===== config.mk =====
export PLATFORM = ihp-sg13g2
export DESIGN_NAME = sram_block_mentor
export DESIGN_NICKNAME = d
export VERILOG_FILES = /design/src/rtl/sram_block_mentor_pkg.sv /design/src/rtl/sram_block_mentor.sv
export SDC_FILE = /design/constraint.sdc
export NUM_CORES = 1
export LEC_CHECK = 0
export ABC_AREA = 0
export BUFFER_PORTS_ARGS = -buffer_cell sg13g2_buf_2
export CORE_MARGIN = 20
export CORE_UTILIZATION = 35
export CTS_CLUSTER_DIAMETER = 120
export DETAILED_ROUTE_END_ITERATION = 6
export GPL_TIMING_DRIVEN = 0
export HOLD_SLACK_MARGIN = 0.08
export SYNTH_ARGS = -nofsm -noshare
export SYNTH_HDL_FRONTEND = slang
export SYNTH_SLANG_ARGS = --single-unit

===== constraint.sdc =====
create_clock -name CLK_I -period 1.8 [get_ports CLK_I]
set_input_delay 0.54 -clock CLK_I [delete_from_list [all_inputs] [get_ports CLK_I]]
set_output_delay 0.54 -clock CLK_I [all_outputs]
set_load 0.02 [all_outputs]

===== src/rtl/sram_block_mentor_pkg.sv =====
// Shared definitions for the sram_1Mx8 Wishbone block mentor.
// Holds the cycle-tag encodings driven on TGC_O, the FSM state type, and a helper that maps the
// transfer direction onto its cycle tag.
package sram_block_mentor_pkg;

  // Cycle tags presented on TGC_O. The read tag is all-zero so an idle or reset bus has WE_O and
  // TGC_O agreeing.
  localparam logic [1:0] SrCycSrd  = 2'b00;
  localparam logic [1:0] SrCycSwrt = 2'b10;

  typedef enum logic [2:0] {
    StIdle,
    StFetch,
    StStrobe,
    StGap,
    StFinish
  } state_e;

  function automatic logic [1:0] cyc_tag(input logic we);
    return we ? SrCycSwrt : SrCycSrd;
  endfunction

endpackage


===== src/rtl/sram_block_mentor.sv =====
// Wishbone mentor for sram_1Mx8: turns one request (start address, byte count, direction) into a
// block transfer of single-byte beats inside one CYC_O assertion.
// Ports:
//   CLK_I, RST_I                  clock, asynchronous active-high reset
//   i_req/i_we/i_addr/i_len       request, sampled only when idle
//   o_busy/o_done/o_error         transfer status; o_error qualifies the o_done pulse
//   i_wdata/i_wvalid/o_wready     write-byte source handshake
//   o_rdata/o_rvalid              read-byte sink, no backpressure
//   CYC_O..TGD_O, DAT_I..RTY_I    Wishbone mentor interface to sram_1Mx8
module sram_block_mentor
  import sram_block_mentor_pkg::*;
#(
  parameter int unsigned ADDR_WIDTH = 20,
  parameter int unsigned DATA_WIDTH = 8,
  parameter int unsigned LEN_WIDTH  = 8,
  parameter int unsigned CTAG_WIDTH = 2,
  parameter int unsigned ATAG_WIDTH = 2,
  parameter int unsigned DTAG_WIDTH = 2,
  parameter int unsigned MAX_RETRY  = 3,
  parameter int unsigned TIMEOUT    = 15
) (
  input  logic                  CLK_I,
  input  logic                  RST_I,
  input  logic                  i_req,
  input  logic                  i_we,
  input  logic [ADDR_WIDTH-1:0] i_addr,
  input  logic [LEN_WIDTH-1:0]  i_len,
  output logic                  o_busy,
  output logic                  o_done,
  output logic                  o_error,
  input  logic [DATA_WIDTH-1:0] i_wdata,
  input  logic                  i_wvalid,
  output logic                  o_wready,
  output logic [DATA_WIDTH-1:0] o_rdata,
  output logic                  o_rvalid,
  output logic                  CYC_O,
  output logic                  STB_O,
  output logic                  WE_O,
  output logic                  LOCK_O,
  output logic                  SEL_O,
  output logic [ADDR_WIDTH-1:0] ADR_O,
  output logic [DATA_WIDTH-1:0] DAT_O,
  output logic [CTAG_WIDTH-1:0] TGC_O,
  output logic [ATAG_WIDTH-1:0] TGA_O,
  output logic [DTAG_WIDTH-1:0] TGD_O,
  input  logic [DATA_WIDTH-1:0] DAT_I,
  input  logic                  ACK_I,
  input  logic                  ERR_I,
  input  logic                  RTY_I
);

  localparam int unsigned RetryW = $clog2(MAX_RETRY + 2);
  localparam int unsigned WdogW  = $clog2(TIMEOUT + 1);
  localparam logic [RetryW-1:0] RetryMax = RetryW'(MAX_RETRY);
  localparam logic [WdogW-1:0]  WdogMax  = WdogW'(TIMEOUT - 1);

  state_e                state_q;
  logic [ADDR_WIDTH-1:0] addr_q;
  logic [LEN_WIDTH-1:0]  rem_q;
  logic                  we_q;
  logic                  cyc_q;
  logic                  stb_q;
  logic                  busy_q;
  logic                  done_q;
  logic                  error_q;
  logic                  rvalid_q;
  logic                  reissue_q;
  logic [DATA_WIDTH-1:0] wdat_q;
  logic [DATA_WIDTH-1:0] rdata_q;
  logic [RetryW-1:0]     retry_q;
  logic [WdogW-1:0]      wdog_q;

  logic strobe_abort;
  logic gap_done;

  // Abort conditions seen while strobing. ERR_I wins over everything; ACK_I wins over RTY_I.
  always_comb begin
    strobe_abort = 1'b0;
    if (state_q == StStrobe) begin
      if (ERR_I) begin
        strobe_abort = 1'b1;
      end else if (!ACK_I && RTY_I) begin
        // This RTY_I would push the per-beat count past MAX_RETRY.
        strobe_abort = (retry_q == RetryMax);
      end else if (!ACK_I) begin
        strobe_abort = (wdog_q == WdogMax);
      end
    end
  end

  assign gap_done = (state_q == StGap) && (rem_q == '0);

  always_ff @(posedge CLK_I or posedge RST_I) begin
    if (RST_I) begin
      state_q   <= StIdle;
      addr_q    <= '0;
      rem_q     <= '0;
      we_q      <= 1'b0;
      cyc_q     <= 1'b0;
      stb_q     <= 1'b0;
      busy_q    <= 1'b0;
      done_q    <= 1'b0;
      error_q   <= 1'b0;
      rvalid_q  <= 1'b0;
      reissue_q <= 1'b0;
      wdat_q    <= '0;
      rdata_q   <= '0;
      retry_q   <= '0;
      wdog_q    <= '0;
    end else begin
      done_q   <= 1'b0;
      error_q  <= 1'b0;
      rvalid_q <= 1'b0;
      if (strobe_abort || gap_done) begin
        state_q <= StFinish;
        cyc_q   <= 1'b0;
        stb_q   <= 1'b0;
        we_q    <= 1'b0;
        busy_q  <= 1'b0;
        done_q  <= 1'b1;
        error_q <= strobe_abort;
      end else begin
        unique case (state_q)
          StIdle: begin
            if (i_req) begin
              if (i_len == '0) begin
                // Empty request: report an error without touching the bus.
                done_q  <= 1'b1;
                error_q <= 1'b1;
              end else begin
                addr_q    <= i_addr;
                rem_q     <= i_len;
                we_q      <= i_we;
                busy_q    <= 1'b1;
                cyc_q     <= 1'b1;
                retry_q   <= '0;
                wdog_q    <= '0;
                reissue_q <= 1'b0;
                if (i_we) begin
                  state_q <= StFetch;
                end else begin
                  stb_q   <= 1'b1;
                  state_q <= StStrobe;
                end
              end
            end
          end
          StFetch: begin
            if (i_wvalid) begin
              wdat_q  <= i_wdata;
              stb_q   <= 1'b1;
              wdog_q  <= '0;
              state_q <= StStrobe;
            end
          end
          StStrobe: begin
            if (ACK_I) begin
              stb_q <= 1'b0;
              if (!we_q) begin
                rdata_q  <= DAT_I;
                rvalid_q <= 1'b1;
              end
              rem_q     <= rem_q - LEN_WIDTH'(1);
              addr_q    <= addr_q + ADDR_WIDTH'(1);
              retry_q   <= '0;
              reissue_q <= 1'b0;
              state_q   <= StGap;
            end else if (RTY_I) begin
              // Same beat goes out again after the gap; write data is kept.
              stb_q     <= 1'b0;
              retry_q   <= retry_q + RetryW'(1);
              reissue_q <= 1'b1;
              state_q   <= StGap;
            end else begin
              wdog_q <= wdog_q + WdogW'(1);
            end
          end
          StGap: begin
            if (we_q && !reissue_q) begin
              state_q <= StFetch;
            end else begin
              stb_q   <= 1'b1;
              wdog_q  <= '0;
              state_q <= StStrobe;
            end
          end
          StFinish: begin
            state_q <= StIdle;
          end
          default: begin
            state_q <= StIdle;
          end
        endcase
      end
    end
  end

  assign o_busy   = busy_q;
  assign o_done   = done_q;
  assign o_error  = error_q;
  assign o_wready = (state_q == StFetch) && i_wvalid;
  assign o_rdata  = rdata_q;
  assign o_rvalid = rvalid_q;

  assign CYC_O  = cyc_q;
  assign STB_O  = stb_q;
  assign WE_O   = we_q;
  assign LOCK_O = 1'b0;
  assign SEL_O  = 1'b1;
  assign ADR_O  = addr_q;
  assign DAT_O  = wdat_q;
  assign TGC_O  = CTAG_WIDTH'(cyc_tag(we_q));
  assign TGA_O  = '0;
  assign TGD_O  = '0;

endmodule


==> results of run 1 <==
==> placed cells by master (no fill, tap or decap), types with 3 or more instances in the layout <==
cell,Yosys,final
buf_2,7,103
dfrbpq_1,61,60
o21ai_1,52,52
buf_1,17,41
a21oi_1,34,34
inv_1,23,25
nor2_1,25,24
nand2_1,24,23
mux2_1,21,21
buf_8,2,20
nand3_1,16,16
a22oi_1,14,14
and2_1,13,13
a21o_1,13,13
nor3_1,12,12
buf_4,5,8
nand4_1,6,6
tielo,1,6
and3_1,5,5
nor4_2,2,4
nor4_1,5,3
nand2b_1,3,3
nor2b_1,3,3
==> sequential cells by signal, indices dropped and copies added, names as in the netlist <==
name and flops:
ADR_O 20, reissue_q 1, rem_q 8, o_busy 1
STB_O 1, wdog_q 4, o_error 1, state_q 3
o_rdata 8, o_rvalid 1, o_done 1, DAT_O 8
WE_O 1, retry_q 3
==> metrics by stage <==
stage	worst slack, ps	cells	power (mW)	hold WS, ps
after CTS	16.9	532	6.43	282
after global placement	-72.5	483	5.18	267
after detailed placement	-391	512	5.33	274
after floorplan	222	387	4.40	257
final	91.9	531	6.41	282
after global routing	3.71	531	6.76	303
==> cells by family after synthesis <==
logic type / count (synthesis)
compound gates: 116
buf+inv: 55
flops: 61
mux: 21
other cells: 2
simple gates: 127
==> what timing repair did <==
action | CTS | global route
resized for setup | 7 | 7
endpoints found under the setup margin | 10 | 22
pin swaps | 0 | 0
==> critical path, stage by stage (launching register included) <==
cell,delay (ps)
dfrbpq_1,170
buf_4,90
buf_4,110
and2_1,100
and2_1,90
buf_1,100
buf_8,100
buf_8,80
==> cell type report <==
type / instances / area, um^2 / share of cell area, %
Sequential cell: 61 / 2990 / 38.6
Multi-Input combinational cell: 264 / 2730 / 35.3
Timing Repair Buffer: 125 / 1130 / 14.6
Clock buffer: 17 / 392 / 5.06
Buffer: 30 / 299 / 3.87
Inverter: 24 / 138 / 1.78
Tie cell: 7 / 50.8 / 0.656
Clock inverter: 3 / 16.3 / 0.211
==> power by group through the flow <==
| stage | combinational [mW] | sequential [mW] | clock [mW] |
|---|---|---|---|
| 6_report | 2.39 | 2.96 | 1.07 |
| 5_1_grt | 2.61 | 3.02 | 1.14 |
| 4_1_cts | 2.39 | 2.96 | 1.09 |
| 3_5_place_dp | 2.36 | 2.97 | 0 |
| 3_3_place_gp | 2.22 | 2.96 | 0 |
| 2_1_floorplan | 1.25 | 3.15 | 0 |
==> path summary, 6_finish.rpt <==
path,from,endpoint,slack (ps),cells past startpoint
max,state_q[0],o_wready,90,7
min reg2reg,retry_q[2],retry_q[2],280,1
min,retry_q[2],retry_q[2],280,1
max in group asynchronous,RST_I,DAT_O[5],600,5
min in group asynchronous,RST_I,wdog_q[1],570,3
max reg2reg,state_q[2],ADR_O[17],180,10
==> layer usage <==
metal | GRT usage (%) | vias to the layer above | part of all wire [%] | routed length [um]
Metal2 | 17.0 | 1526 | 51 | 7750
Metal5 | 0 | - | 0.0066 | 1
Metal3 | 11.5 | 77 | 46 | 7080
Metal4 | 0 | 2 | 2.7 | 418
Metal1 | - | 1680 | - | -
==> impl_metrics.json, run 1 <==
{
  "ys_warn_count": 1,
  "synth.area.top_cells": "dfrbpq_1 49%, o21ai_1 7.7%, mux2_1 6.2%",
  "final_util_pct": 45.7,
  "ys_types": 37,
  "critical_path.max_fanout": 8,
  "synthMuxAreaShare_pct": 6.20,
  "skew_ps": 8.46,
  "tns_ps": 0,
  "vdd_ir_drop_max_mv": 13.5,
  "die-area_mm2": 0.0298,
  "num_tap_cells": 0,
  "synth-simple-area-share_pct": 19.2,
  "rsz0062_at_grt": "no",
  "grt_max_degree": 17,
  "seq_power_share_pct": 46.2,
  "dp_hpwl_mm": 12.2,
  "status": "finished with violations",
  "synthesis.area_mm2": 0.00615,
  "synth_compound_area_share_pct": 18.6,
  "synth_xor_area_share_pct": 0,
  "final_layout_size_suffix_gt1_share_pct": 27.9,
  "slew_violations": 0,
  "finalCritPeriodShare_pct": 94.9,
  "period_minus_slack_ps": 1710,
  "cp-start-kind": "flop",
  "synth_most_common_cell": "dfrbpq_1",
  "antenna_found_initial": 0,
  "wl_per_cell_um": 28.7,
  "num_antenna_cells": 0,
  "start_util_pct": 36.2,
  "drv_fanout": 1,
  "sw_frac_of_total_pct": 32.5,
  "gp_congestion": 0.530,
  "crit_path_end_kind": "primary output",
  "fillers": 1052,
  "clkTransAtPathRegs_ps": 30,
  "post-cts-setup-buffer-count": 0,
  "root_buffer": "buf_4",
  "synth_area_per_cell_um2": 16.1,
  "grt-ovfl-total": 0,
  "cts_tree": "done",
  "postPlaceCellArea_mm2": 0.00727,
  "p_clk_share_pct": 16.6,
  "dr.pass1.iters": 4,
  "synth_seq_area_share_pct": 48.6,
  "ant_nets": 0,
  "hold_viol": 0,
  "synth_ff_type": "dfrbpq_1",
  "cts_buffers": 17,
  "first_iter_violations": 190,
  "netlist.area_leader.share_pct": 48.6,
  "io_pins": 104,
  "layout.nets": 582,
  "worst-setup-path-type": "reg2out",
  "finalSetupViolations": 0,
  "p_int_mw": 4.33,
  "arrival_ps": 1170,
  "fp.dieH_um": 173,
  "violations": "max-fanout violations",
  "synth_comb_area_leader": "simple AND/OR/NAND/NOR gates",
  "cts.sinks": 61,
  "grt_pass1_wl_mm": 22.9,
  "power_density_mw_per_mm2": 828,
  "ys_seq_elements": 61,
  "max_slew_margin_pct": 87.5,
  "p_comb_share_pct": 37.2,
  "yosysTopAreaCell": "dfrbpq_1",
  "clockBufferDepth": 2,
  "port_buffers": 96,
  "max_clock_freq_mhz": 585,
  "die_x_um": 173,
  "tightestPinTransition_ps": 314,
  "via_per_inst": 6.19,
  "postCtsHoldBufs": 0,
  "stdcell_area_mm2": 0.00775,
  "cts_max_level": 4,
  "area_growth_pct": 26.0,
  "rows": 34,
  "syn_inst": 382,
  "hp-class": "reg2reg",
  "grt_pass1_vias": 3351,
  "worstPathRequired_ps": 1260,
  "finalWirelength_mm": 15.3,
  "vias": 3285,
  "yosys-top-cells-count": "61 x dfrbpq_1, 52 x o21ai_1, 34 x a21oi_1, 25 x nor2_1, 24 x nand2_1",
  "worstSkewPairLatency_ps": 330,
  "p_switching_mw": 2.08,
  "track_usage_pct": 6.98,
  "drv_cap": 0,
  "core_area_mm2": 0.0170,
  "p_leak_nw": 618,
  "post-route-drc-count": 0
}
Note: power is estimated with default switching activity, not from simulation.
==> run 2, diff against run 1 <==
Settings changed: PLACE_DENSITY set to 0.55.
==> impl_metrics.json, run 2 (synthesis gave the netlist of run 1 again) <==
{
  "cts.sinks": 61,
  "period_minus_slack_ps": 1680,
  "slew_violations": 0,
  "arrival_ps": 1140,
  "top_usage_layer": "Metal2",
  "largest_reg_flops": 20,
  "track_usage_pct": 7.08,
  "antenna_found_initial": 0,
  "grt_util_metal2_pct": 17.0,
  "clockBufferDepth": 2,
  "clkTransAtPathRegs_ps": 30,
  "crit_path_end_kind": "primary output",
  "rows": 34,
  "cts_buffers": 17,
  "drv_fanout": 1,
  "grt_pass1_vias": 3331,
  "gp_congestion": 0.506,
  "cts_tree": "done",
  "area_growth_pct": 25.8,
  "layout.nets": 582,
  "ff2ff_path_depth": 10,
  "rsz0062_at_grt": "no",
  "wl_per_cell_um": 28.9,
  "port_buffers": 96,
  "num_tap_cells": 0,
  "vias": 3229,
  "via_per_inst": 6.08,
  "min_path_cells": 1,
  "worstSkewPairLatency_ps": 330,
  "tightestPinTransition_ps": 285,
  "power_mw": 6.41,
  "startpoint": "state_q[1]",
  "fp.dieH_um": 173,
  "max_slew_margin_pct": 88.6,
  "stdcell_area_mm2": 0.00773,
  "p_clk_share_pct": 16.6,
  "finalSetupViolations": 0,
  "hold_viol": 0,
  "cts_max_level": 4,
  "final_util_pct": 45.6,
  "p_switching_mw": 2.08,
  "drv_cap": 0,
  "io_pins": 104,
  "first_iter_violations": 157,
  "grt_pass1_wl_mm": 22.9,
  "violations": "max-fanout violations",
  "start_util_pct": 36.2,
  "skew_ps": 5.13,
  "dr.pass1.iters": 4,
  "die_x_um": 173,
  "hold_slack_ps": 274,
  "p_leak_nw": 620,
  "root_buffer": "buf_4",
  "sw_frac_of_total_pct": 32.5,
  "reg2reg_from": "state_q[2]",
  "hold_start": "retry_q[2]",
  "worstPathRequired_ps": 1260,
  "grt-ovfl-total": 0,
  "critical_path.max_fanout": 8,
  "num_antenna_cells": 0,
  "ant_nets": 0,
  "power_density_mw_per_mm2": 829,
  "postCtsHoldBufs": 0,
  "post-route-drc-count": 0,
  "cp-start-kind": "flop",
  "postPlaceCellArea_mm2": 0.00727,
  "place_ws_ps": -434,
  "layout_setup_ws_ps": 120,
  "finalWirelength_mm": 15.4,
  "max_clock_freq_mhz": 595,
  "status": "finished with violations",
  "layout_common_cells": "105 x buf_2, 60 x dfrbpq_1, 52 x o21ai_1, 40 x buf_1, 34 x a21oi_1",
  "core_area_mm2": 0.0170,
  "mostFrequentLayoutCell": "buf_2",
  "finalCritPeriodShare_pct": 93.3,
  "dp_hpwl_mm": 12.2,
  "grt_use_metal3_pct": 11.9,
  "die-area_mm2": 0.0298,
  "final_layout_size_suffix_gt1_share_pct": 28.1,
  "seq_power_share_pct": 46.1,
  "vdd_ir_drop_max_mv": 12.9,
  "p_comb_share_pct": 37.3,
  "grt_max_degree": 17,
  "metal4_usage_pct": 0,
  "worst-setup-path-type": "reg2out",
  "p_int_mw": 4.33,
  "hp-class": "reg2reg"
}
run 2: layout make-up:
class / count / area, um^2
Buffer: 30 / 299
Clock buffer: 17 / 392
Clock inverter: 3 / 16.3
Fill cell: 1041 / 9230
Inverter: 24 / 138
Multi-Input combinational cell: 264 / 2730
Sequential cell: 61 / 2990
Tie cell: 7 / 50.8
Timing Repair Buffer: 125 / 1120
run 2: per-stage QoR:
stage,TNS (ps),std cells
CTS,0,532
global placement,-2730,483
global route,0,531
finish,0,531
detailed placement,-8980,512
floorplan,0,387
run 2: repair_timing:
| action | 4_1_cts | 5_1_grt |
|---|---|---|
| setup buffers | 0 | 0 |
| cloned | 0 | 0 |
| endpoints found under the setup margin | 14 | 20 |
| gates resized for setup | 7 | 7 |
run 2: path summary, 6_finish.rpt:
| path | endpoint | slack, ps |
|---|---|---|
| setup reg to reg | ADR_O[16] | 140 |
| setup / recovery | o_wready | 120 |
| hold reg to reg | retry_q[2] | 270 |
| max in group asynchronous | o_rdata[2] | 520 |
| min in group asynchronous | retry_q[2] | 730 |
| hold / removal | retry_q[2] | 270 |
run 2: worst max-delay path, stage by stage, from the launching register on:
cell,delay (ps)
dfrbpq_2,210
buf_1,100
buf_4,110
nor2_1,60
and2_1,130
buf_8,110
buf_2,100
run 2: power by group through the flow:
stage	registers [mW]	clock network (mW)	logic (mW)
4_1_cts	2.96	1.09	2.39
3_3_place_gp	2.96	0	2.24
5_1_grt	3.01	1.15	2.62
6_report	2.96	1.07	2.39
3_5_place_dp	2.96	0	2.37
2_1_floorplan	3.15	0	1.25
run 2: routing by layer:
layer,wire length [um],up-vias
Metal1,-,1674
Metal2,7920,1511
Metal3,7170,44
Metal4,275,0
Metal5,0,-
==> run 3, diff against run 2 <==
Settings changed: CORE_MARGIN 20 to 35.
==> impl_metrics.json, run 3 (synthesis gave the netlist of run 1 again) <==
{
  "min_to": "state_q[0]",
  "status": "finished with violations",
  "rsz0062_at_grt": "no",
  "skew_ps": 4.25,
  "hold_viol": 0,
  "finalSetupViolations": 0,
  "tightestPinTransition_ps": 282,
  "vdd_ir_drop_max_mv": 4.46,
  "p_switching_mw": 2.11,
  "die_x_um": 203,
  "crit_path_end_kind": "flop",
  "io_pins": 104,
  "cts_tree": "done",
  "finalCritPeriodShare_pct": 93.3,
  "p_clk_share_pct": 16.8,
  "num_tap_cells": 0,
  "port_buffers": 96,
  "post-cts-setup-buffer-count": 0,
  "worstSkewPairLatency_ps": 330,
  "drv_fanout": 1,
  "start_util_pct": 36.1,
  "cp_cell_sequence": "buf_2 -> nor4_2 -> a21o_1 -> a21oi_2 -> buf_4 -> buf_1 -> buf_2 -> buf_1 -> a22oi_1",
  "violations": "max-fanout violations",
  "stdcell_area_mm2": 0.00773,
  "tns_ps": 0,
  "ff2ff_path_depth": 10,
  "cp_num_buf_inv": 5,
  "gp_congestion": 0.538,
  "cp-start-kind": "primary input",
  "largest_reg_flops": 20,
  "critical_path.max_fanout": 8,
  "max_clock_freq_mhz": 595,
  "area_growth_pct": 25.8,
  "max_slew_margin_pct": 88.8,
  "hp-class": "reg2reg",
  "worst-setup-path-type": "in2reg",
  "core_area_mm2": 0.0170,
  "cpMaxStageDelayCell": "nor4_2",
  "grt_pass1_wl_mm": 24.7,
  "track_usage_pct": 5.42,
  "rows": 34,
  "drv_cap": 0,
  "post-route-drc-count": 0,
  "layout_setup_ws_ps": 121,
  "cts_max_level": 4,
  "postPlaceCellArea_mm2": 0.00727,
  "path_delay_family": "buffers and inverters",
  "wl_per_cell_um": 31.4,
  "r2r-end": "ADR_O[16]",
  "grt_max_degree": 17,
  "reg2reg_from": "state_q[2]",
  "via_per_inst": 6.08,
  "place_ws_ps": -395,
  "power_density_mw_per_mm2": 833,
  "reg2reg_slack_ps": 140,
  "layout_common_cells": "104 x buf_2, 60 x dfrbpq_1, 52 x o21ai_1, 41 x buf_1, 34 x a21oi_1",
  "min_path_cells": 1,
  "p_int_mw": 4.33,
  "arrival_ps": 1880,
  "fp.dieH_um": 203,
  "postCtsHoldBufs": 0,
  "ant_nets": 0,
  "cts.sinks": 61,
  "mostFrequentLayoutCell": "buf_2",
  "first_iter_violations": 145,
  "p_leak_nw": 621,
  "clkTransAtPathRegs_ps": 30,
  "clockBufferDepth": 2,
  "slew_violations": 0,
  "cts-resized-gates": 7,
  "die-area_mm2": 0.0410,
  "period_minus_slack_ps": 1680,
  "cts_buffers": 17,
  "vias": 3229,
  "hold_start": "state_q[2]",
  "sw_frac_of_total_pct": 32.8,
  "worstPathRequired_ps": 2000,
  "fillers": 1049,
  "max_stage_delay_ps": 260,
  "antenna_found_initial": 0,
  "num_antenna_cells": 0,
  "root_buffer": "buf_4",
  "final_layout_size_suffix_gt1_share_pct": 27.9,
  "final_util_pct": 45.4,
  "grt_pass1_vias": 3376,
  "grt-ovfl-total": 0,
  "finalWirelength_mm": 16.7,
  "dp_hpwl_mm": 13.5,
  "dr.pass1.iters": 4,
  "seq_power_share_pct": 45.8,
  "layout.nets": 582,
  "p_comb_share_pct": 37.4
}
## run 3: cell types whose count changed in the layout (fill, tap and decap cells not counted)
cell / before / now
buf_1: 40 / 41
buf_2: 105 / 104
## run 3: cell type report
cell class                      count  area [um^2]  area share, %
Clock inverter                      3         16.3          0.211
Buffer                             30          299           3.87
Sequential cell                    61         2990           38.7
Multi-Input combinational cell    264         2730           35.3
Timing Repair Buffer              125         1110           14.4
Inverter                           24          138           1.78
Clock buffer                       17          392           5.07
Tie cell                            7         50.8          0.657
## run 3: worst max path at each step
stage	end	slack, ps	depth (start not counted)	start
floorplan	o_rdata[0]	220	8	ACK_I
global placement	rem_q[2]	-110	8	i_len[2]
detailed placement	ADR_O[1]	-390	9	i_len[6]
CTS	o_wready	0.02	7	state_q[1]
global route	ADR_O[16]	20	10	state_q[2]
finish	ADR_O[17]	120	9	i_len[2]
## run 3: power by group through the flow
stage | logic, mW | clock network, mW | registers [mW]
after global routing | 2.65 | 1.17 | 3.01
after floorplan | 1.25 | 0 | 3.15
after detailed placement | 2.41 | 0 | 2.96
after CTS | 2.42 | 1.11 | 2.95
after global placement | 2.30 | 0 | 2.96
final | 2.41 | 1.08 | 2.95
## run 3: stage by stage
stage,hold slack [ps],cells,power (mW)
detailed placement,258,512,5.37
finish,264,531,6.44
global route,284,531,6.83
global placement,268,483,5.26
floorplan,257,387,4.40
CTS,271,532,6.49
## run 3: metal layers
metal,global-route usage [%],wire (um),vias to the layer above
Metal2,13.2,8790,1507
Metal3,8.91,7660,46
Metal4,0,197,2
Metal1,-,-,1674
Metal5,0,22,-
